### src/rtl/arith_add_sub_sequencer_pkg.sv
// Shared Arith/Alu typedefs for the multi-cycle add/subtract sequencer.
//   Arith_AddSub_T : operation select (ADD=0, SUB=1)
//   Alu_Status_T   : {overflow, carry, negative, zero} for a full-width result
package arith_add_sub_sequencer_pkg;

  typedef enum logic {
    ADD = 1'b0,
    SUB = 1'b1
  } Arith_AddSub_T;

  typedef struct packed {
    logic overflow;
    logic carry;
    logic negative;
    logic zero;
  } Alu_Status_T;

endpackage : arith_add_sub_sequencer_pkg

### src/rtl/arith_add_sub_sequencer_add_sub_carry.sv
// Arith_addSubtractCarry: combinational WIDTH-bit slice adder with carry-in.
// Ports:
//   a_i, b_i  : slice operands (b_i already inverted by the caller for SUB)
//   cin_i     : carry into bit 0
//   sum_o     : a_i + b_i + cin_i (mod 2^WIDTH)
//   cout_o    : carry out of bit WIDTH-1
//   cmsb_o    : carry into bit WIDTH-1 (for signed-overflow detection)
module Arith_addSubtractCarry #(
  parameter int unsigned WIDTH = 8
) (
  input  logic [WIDTH-1:0] a_i,
  input  logic [WIDTH-1:0] b_i,
  input  logic             cin_i,
  output logic [WIDTH-1:0] sum_o,
  output logic             cout_o,
  output logic             cmsb_o
);

  logic [WIDTH-1:0] low_sum;

  // Lower WIDTH-1 bits added with a spare top bit that captures the carry into the MSB.
  assign low_sum = {1'b0, a_i[WIDTH-2:0]} + {1'b0, b_i[WIDTH-2:0]} + WIDTH'(cin_i);
  assign cmsb_o  = low_sum[WIDTH-1];
  assign sum_o   = {a_i[WIDTH-1] ^ b_i[WIDTH-1] ^ cmsb_o, low_sum[WIDTH-2:0]};
  assign cout_o  = (a_i[WIDTH-1] & b_i[WIDTH-1]) |
                   (cmsb_o & (a_i[WIDTH-1] ^ b_i[WIDTH-1]));

endmodule : Arith_addSubtractCarry

### src/rtl/arith_add_sub_sequencer.sv
// arith_add_sub_sequencer: WIDTH*WORDS-bit add/subtract computed one WIDTH-bit
// slice per cycle (LSB slice first) through a single carry-chained slice adder.
// Ports:
//   clock, reset            : rising-edge clock, synchronous active-low reset
//   req_valid/req_ready     : request handshake; req_data1 +/- req_data2 per req_addsub
//   rsp_valid/rsp_ready     : response handshake; rsp_result and rsp_status held in DONE
// Option: ARITH_ADDSUB_SEQ_PIPE_EN lets a new request be taken in the same cycle
// the response is consumed (DONE -> RUN directly).
module arith_add_sub_sequencer
  import arith_add_sub_sequencer_pkg::*;
#(
  parameter int unsigned WIDTH = 8,
  parameter int unsigned WORDS = 4
) (
  input  logic                     clock,
  input  logic                     reset,
  input  logic                     req_valid,
  output logic                     req_ready,
  input  logic [WIDTH*WORDS-1:0]   req_data1,
  input  logic [WIDTH*WORDS-1:0]   req_data2,
  input  Arith_AddSub_T            req_addsub,
  output logic                     rsp_valid,
  input  logic                     rsp_ready,
  output logic [WIDTH*WORDS-1:0]   rsp_result,
  output Alu_Status_T              rsp_status
);

  localparam int unsigned N     = WIDTH * WORDS;
  localparam int unsigned IDX_W = (WORDS > 1) ? $clog2(WORDS) : 1;

  typedef enum logic [1:0] {
    IDLE = 2'd0,
    RUN  = 2'd1,
    DONE = 2'd2
  } state_e;

  state_e             state_q, state_d;
  logic [N-1:0]       op1_q, op1_d;
  logic [N-1:0]       op2_q, op2_d;
  logic [N-1:0]       result_q, result_d;
  logic               carry_q, carry_d;
  logic [IDX_W-1:0]   idx_q, idx_d;
  Alu_Status_T        status_q, status_d;

  logic [WIDTH-1:0]   slice_a, slice_b, slice_sum;
  logic               slice_cout, slice_cmsb;
  logic               ready_state;
  logic               accept;

  // Ready depends on state only (plus rsp_ready in the pipelined build), never on req_valid.
  always_comb begin
    ready_state = (state_q == IDLE);
`ifdef ARITH_ADDSUB_SEQ_PIPE_EN
    if (state_q == DONE) ready_state = rsp_ready;
`endif
  end

  assign req_ready  = reset & ready_state;
  assign rsp_valid  = reset & (state_q == DONE);
  assign accept     = req_valid & req_ready;
  assign rsp_result = result_q;
  assign rsp_status = status_q;

  // Operand slice selected by the current index.
  always_comb begin
    slice_a = '0;
    slice_b = '0;
    for (int w = 0; w < int'(WORDS); w++) begin
      if (idx_q == IDX_W'(w)) begin
        slice_a = op1_q[w*WIDTH +: WIDTH];
        slice_b = op2_q[w*WIDTH +: WIDTH];
      end
    end
  end

  Arith_addSubtractCarry #(
    .WIDTH (WIDTH)
  ) u_slice_adder (
    .a_i    (slice_a),
    .b_i    (slice_b),
    .cin_i  (carry_q),
    .sum_o  (slice_sum),
    .cout_o (slice_cout),
    .cmsb_o (slice_cmsb)
  );

  // Next-state and datapath update.
  always_comb begin
    state_d  = state_q;
    op1_d    = op1_q;
    op2_d    = op2_q;
    result_d = result_q;
    carry_d  = carry_q;
    idx_d    = idx_q;
    status_d = status_q;

    unique case (state_q)
      IDLE: ;
      RUN: begin
        for (int w = 0; w < int'(WORDS); w++) begin
          if (idx_q == IDX_W'(w)) result_d[w*WIDTH +: WIDTH] = slice_sum;
        end
        carry_d = slice_cout;
        if (idx_q == IDX_W'(WORDS - 1)) begin
          // Last slice holds the full-width MSB, so its carries give the status.
          status_d.overflow = slice_cmsb ^ slice_cout;
          status_d.carry    = slice_cout;
          status_d.negative = slice_sum[WIDTH-1];
          status_d.zero     = (result_d == '0);
          state_d           = DONE;
        end else begin
          idx_d = idx_q + IDX_W'(1);
        end
      end
      DONE: begin
        if (rsp_ready) state_d = IDLE;
      end
      default: state_d = IDLE;
    endcase

    // Subtraction is a + ~b + 1: invert data2 and seed the carry with 1.
    if (accept) begin
      op1_d   = req_data1;
      op2_d   = (req_addsub == SUB) ? ~req_data2 : req_data2;
      carry_d = (req_addsub == SUB);
      idx_d   = '0;
      state_d = RUN;
    end
  end

  always_ff @(posedge clock) begin
    if (!reset) begin
      state_q  <= IDLE;
      op1_q    <= '0;
      op2_q    <= '0;
      result_q <= '0;
      carry_q  <= 1'b0;
      idx_q    <= '0;
      status_q <= '0;
    end else begin
      state_q  <= state_d;
      op1_q    <= op1_d;
      op2_q    <= op2_d;
      result_q <= result_d;
      carry_q  <= carry_d;
      idx_q    <= idx_d;
      status_q <= status_d;
    end
  end

endmodule : arith_add_sub_sequencer
### config.mk
export PLATFORM = ihp-sg13g2
export DESIGN_NAME = arith_add_sub_sequencer
export DESIGN_NICKNAME = d
export VERILOG_FILES = /design/src/rtl/arith_add_sub_sequencer_pkg.sv /design/src/rtl/arith_add_sub_sequencer_add_sub_carry.sv /design/src/rtl/arith_add_sub_sequencer.sv
export SDC_FILE = /design/constraint.sdc
export NUM_CORES = 1
export LEC_CHECK = 0
export ABC_AREA = 1
export BUFFER_PORTS_ARGS = -buffer_cell sg13g2_buf_2
export CAP_MARGIN = 20
export CORE_MARGIN = 24
export CORE_UTILIZATION = 61
export CTS_CLUSTER_DIAMETER = 120
export DETAILED_ROUTE_END_ITERATION = 10
export PLACE_DENSITY = 0.87
export SYNTH_ARGS = -nofsm -noshare
export SYNTH_HDL_FRONTEND = slang
export SYNTH_SLANG_ARGS = --single-unit
export TNS_END_PERCENT = 100
### constraint.sdc
create_clock -name clock -period 3.9 [get_ports clock]
set_input_delay 0.39 -clock clock [delete_from_list [all_inputs] [get_ports clock]]
set_output_delay 0.39 -clock clock [all_outputs]
set_load 0.02 [all_outputs]
* Word level (Yosys, flattened, before mapping)
Cells that the tools add are included.
** Storage, ports and cells
- Register bits after elaboration :: 105
- Bits of input ports :: 69
- Output and inout bits :: 38
- Word-level logic and storage cells :: 69
** Operators by class
- Add/sub/neg operators :: 3
- Equal/unequal tests :: 10
- Multiplexer cells :: 23
- Bitwise gates (word level) :: 13
- Reduce and logical (&&, ||, !) cells :: 9
** Operators by type and width (number)
- 2-to-1 mux 8 bit :: 16
- zero test 32 bit :: 1
- 2-to-1 mux 32 bit :: 1
- NOT 32 bit :: 1
- adder 7 x 7 -> 8 bit :: 1
- adder 8 x 1 -> 8 bit :: 1
- equality test 2 bit, second input constant :: 3
- inequality test 3 bit, second input constant :: 2
- case mux 2 bit (3 select lines) :: 1
- AND reduction 3 bit :: 2
- bitwise AND 1 bit :: 5
- equality test 2 x 1 -> 1 bit, second input constant :: 2
- zero test 2 bit :: 2
- 2-to-1 mux 2 bit :: 2
- inequality test 2 bit, second input constant :: 2
- AND reduction 2 bit :: 2
- 2-to-1 mux 1 bit :: 3
- NOT 1 bit :: 3
- XOR 1 bit :: 3
- adder 2 x 1 -> 2 bit, second input constant :: 1
- inequality test 2 x 1 -> 1 bit, second input constant :: 1
- nonzero test 2 bit :: 1
- OR reduction 2 bit :: 1
- bitwise OR 1 bit :: 1

* Depth between registers and ports, before layout
- Word-level depth :: 11
- Mapped depth :: 26
- Gate-level depth less buffers :: 25

* Modules after synthesis
A second synthesis with hierarchy kept.
** Unflattened totals
- Cells, all modules :: 659
- Area, all modules :: 10221.1 µm²
** By module, submodules not included
- arith_add_sub_sequencer :: times used 1, cells each 615, area each 9749.4 µm², seq. area each 5143.8 µm²
- Arith_addSubtractCarry :: times used 1, cells each 44, area each 471.7 µm², seq. area each 0.0 µm²

* Worst setup path before layout
Ideal clock, no wire load.
- Kind :: reg2reg
- Start point :: register idx_q[1]
- End point :: register status_q (netlist bit rsp_status[0])
- Library setup time :: 0.118 ns
- Data arrival time :: 1.712 ns
- Required time :: 3.782 ns
- Path slack :: 2.070 ns
- Cell stages (with the launch flop) :: 26
- Buffers on the path :: 2
- Clock period less this slack :: 1.830 ns
- Path through :: dfrbpq_1 -> buf_16 -> inv_4 -> nor2_2 -> nand2_1 -> nand2_1 -> nor2_1 -> nand2_1 -> nand2_2 -> nor2b_2 -> nor2b_2 -> nand2_2 -> nand3_1 -> nand2_2 -> nand2_2 -> nand3_1 -> nand3_1 -> buf_4 -> nand3_1 -> nand2_2 -> nand2_2 -> nand2_2 -> nand3_1 -> nor2_1 -> nor2b_1 -> nor2b_2
** On the way
- Cells in the longest elaborated chain, start to end :: 11
- Elaborated cells between the ends (all ways) :: 26
- Those cells by class :: add/sub (2); eq/ne (3); mux (16); bitwise (2); reduce/logical (3)
** RTL lines
- start: declaration :: RTL line arith_add_sub_sequencer.sv:42 : logic [IDX_W-1:0] idx_q, idx_d;
- start signal: assignment :: RTL line arith_add_sub_sequencer.sv:146 : idx_q <= idx_d;
- zero test 2 bit :: RTL line arith_add_sub_sequencer.sv:69, arith_add_sub_sequencer.sv:101
- 2-to-1 mux 8 bit (4 in series) :: RTL line arith_add_sub_sequencer.sv:69 : if (idx_q == IDX_W'(w)) begin
- adder 7 x 7 -> 8 bit :: RTL line arith_add_sub_sequencer_add_sub_carry.sv:22 : assign low_sum = {1'b0, a_i[WIDTH-2:0]} + {1'b0, b_i[WIDTH-2:0]} + WIDTH'(cin_i);
- adder 8 x 1 -> 8 bit :: RTL line arith_add_sub_sequencer_add_sub_carry.sv:22
- XOR 1 bit :: RTL line arith_add_sub_sequencer_add_sub_carry.sv:24 : assign sum_o = {a_i[WIDTH-1] ^ b_i[WIDTH-1] ^ cmsb_o, low_sum[WIDTH-2:0]};
- 2-to-1 mux 8 bit :: RTL line arith_add_sub_sequencer.sv:101 : if (idx_q == IDX_W'(w)) result_d[w*WIDTH +: WIDTH] = slice_sum;
- 2-to-1 mux 8 bit :: RTL line arith_add_sub_sequencer.sv:97 : unique case (state_q)
- zero test 32 bit :: RTL line arith_add_sub_sequencer.sv:109 : status_d.zero = (result_d == '0);
- end signal: assignment :: RTL line arith_add_sub_sequencer.sv:147 : status_q <= status_d;
- end: declaration :: RTL line arith_add_sub_sequencer.sv:43 : Alu_Status_T status_q, status_d;
Parallel ways exist; a longest one is shown, timed or not. The select of a mux whose other input is x is not followed.
A chain may end at the register's enable or synchronous reset.

* Final worst setup path
- Start point :: register idx_q[0]
- End point :: register status_q (netlist bit rsp_status[0])
Same word-level chain as after synthesis.

==> impl_metrics.toml <==
[grt]
use_metal3_pct = 13.98
grt_pass1_wl_um = 35160
grt_start_max_net_pins = 17
busiest_layer = "Metal2"
overflow = 0
track_usage_pct = 9.644
use_metal4_pct = 0.3272
gr-usage-metal2_pct = 25.65
grt_pass1_vias = 5297
antenna_found_initial = 0

[floorplanning]
dieWidth_um = 178.8
die_h_um = 178.8
num_rows = 33
io_pins = 107
tapCellCount = 0
design.die.area_um2 = 31970
coreArea_um2 = 16290
start_util_pct = 64.07

[pwr]
p_leak_nw = 306.1
peakVddDrop_uv = 4546
power_density_nw_per_um2 = 196.6

[synthesis]
synth_area_um2 = 10430
synthDominantCellAreaShare_pct = 49.30
synth-seq-area-share_pct = 49.30
synth.distinct_cells = 30
yosysWarnings = 1
synthTopCellsByCount = "114 x nand2_1, 105 x dfrbpq_1, 104 x o21ai_1"
syn_inst = 702
synthFlopType = "dfrbpq_1"
yosysMostFrequentCell = "nand2_1"
syn_area_per_cell_um2 = 14.86
ys_seq_elements = 105
synth_area_leaders = "dfrbpq_1 49%, o21ai_1 9.0%, nand2_1 7.9%"
yosys.area.top_type = "dfrbpq_1"

[placement]
io_buffers = 106
gp_congestion = 0.5459
pre_cts_ws_ns = 1.267
dp_hpwl_um = 18320

[final_layout]
drive_gt1_share_pct = 16.68
nets = 1011
diodes = 0
num-fill-cells = 737
area_growth_pct = 19.98

[timing]
clock_skew_ns = 0.004714
rsz0062_at_grt = "false"
setup_ws_ns = 1.134
finalCritPeriodShare_pct = 70.93
fanout_violations = 1
hold_viol_final = 0
finalSetupViolations = 0
timing.fmax_mhz = 361.5
slew-limit-headroom_pct = 86.87
drv_slew = 0
post-route-min-period_ns = 2.766
tns_ns = 0
tightest_slew_ns = 0.3293

[run_status]
violations = "max-fanout violations"
status = "complete, but fails checks"

[min_path]
min_path_type = "primary input to flop"
whs_path_depth = 3

[clock_tree]
htreeDepth = 4
clk_latency_ns = 0.34
clk_pin_slew_worst_paths_ns = 0.04
cts_buffers = 17
cts_hold_buf = 0
clock_sinks = 105
postCtsResizedCells = 0
cts.path.max_buffers = 2
cts_tree = "built"
cts_setup_buffers = 0
root_buffer = "buf_4"

[critical_path]
cp-start-kind = "flop"
worstPathArrival_ns = 2.99
cp_data_required_time_ns = 4.12
reg2reg_slack_ns = 1.13
crit_path_end_kind = "flop"
cp_max_fo = 8
worstSetupPathType = "flop to flop"
r2r.worst_path.cells = 19

[drt]
wire_per_inst_um = 23.80
dr.pass1.iters = 5
drc = 0
drt_iter0_drc = 300
via_count = 5375
viasPerCell = 5.676
wl_um = 22540
ant_nets = 0

[run]
cap_violations = 0
routing by layer:
metal,vias to the layer above,routed length [um]
Metal5,-,31
Metal4,8,1258
Metal3,237,9311
Metal2,2372,11930
Metal1,2758,-
stage by stage:
stage | utilization (%) | hold WS [ns] | cell area [um2] | instances | power, mW
final | 76.87 | 0.2526 | 12520 | 947 | 2.461
after global routing | 76.87 | 0.2267 | 12520 | 947 | 2.546
after CTS | 76.87 | 0.2364 | 12520 | 947 | 2.463
after detailed placement | 74.23 | 0.2832 | 12090 | 923 | 1.889
after global placement | 74.23 | 0.2762 | 12090 | 923 | 1.875
after floorplan | - | 0.2659 | 11190 | 806 | 1.787
kinds of logic after synthesis:
| family | synth area share (%) |
|---|---|
| compound gates | 18.13 |
| simple gates | 18.88 |
| other cells | 0.06956 |
| flops | 49.30 |
| xor+xnor | 5.147 |
| buf+inv | 8.469 |
cells in the final DEF (no fill, tap or decap), types with 9 or more instances in the layout:
master and count:
dfrbpq_1 105, tiehi 105, nand2_2 22, buf_1 58, o21ai_1 104, buf_2 106
buf_8 16, a22oi_1 17, xnor2_1 34, nor2_1 27, inv_1 74, nor2b_1 9
a21oi_1 78, nand2_1 114, nand2b_1 11, nand3_1 38
report_power, final:
part	internal [mW]	total (mW)	switching [mW]
combinational	0.111	0.304	0.192
sequential	1.55	1.58	0.0311
clock	0.315	0.580	0.265
total	1.97	2.46	0.488
state kept, by name (all words and copies together), names as in the netlist:
| register | count |
|---|---|
| idx_q | 2 |
| rsp_result | 32 |
| carry_q | 1 |
| state_q | 2 |
| op2_q | 32 |
| op1_q | 32 |
| rsp_status | 4 |
area by class of cell:
type                    instances  area, um2  share of cell area (%)
clock buffers                  17      391.9                   3.130
clock inverters                 7      38.10                  0.3043
inverters                      71      401.0                   3.203
multi-input cells             478       4400                   35.14
flip-flops and latches        105       5144                   41.09
tie cells                     105      762.0                   6.087
repair buffers                164       1383                   11.04
path summary, 6_finish.rpt:
kind	from	end
hold reg to reg	op1_q[26]	op1_q[26]
hold / removal	req_data1[28]	op1_q[28]
setup / recovery	idx_q[0]	rsp_status[0]
setup reg to reg	idx_q[0]	rsp_status[0]
worst max-delay path, stage by stage (launching register included):
cell and delay, ns:
dfrbpq_1 0.25, buf_1 0.20, nor2_2 0.11, buf_1 0.15, buf_1 0.19, a22oi_1 0.12
nand3_1 0.15, xor2_1 0.17, nand3_1 0.17, nand2_2 0.06, nand2_2 0.08, nand3_1 0.06
nand3_1 0.29, nand3_1 0.14, nand3_1 0.13, nand2_1 0.08, nand3_1 0.10, nor2_1 0.09
nor2b_1 0.05, nor2b_2 0.04
Power figures use the tool's default switching activity.
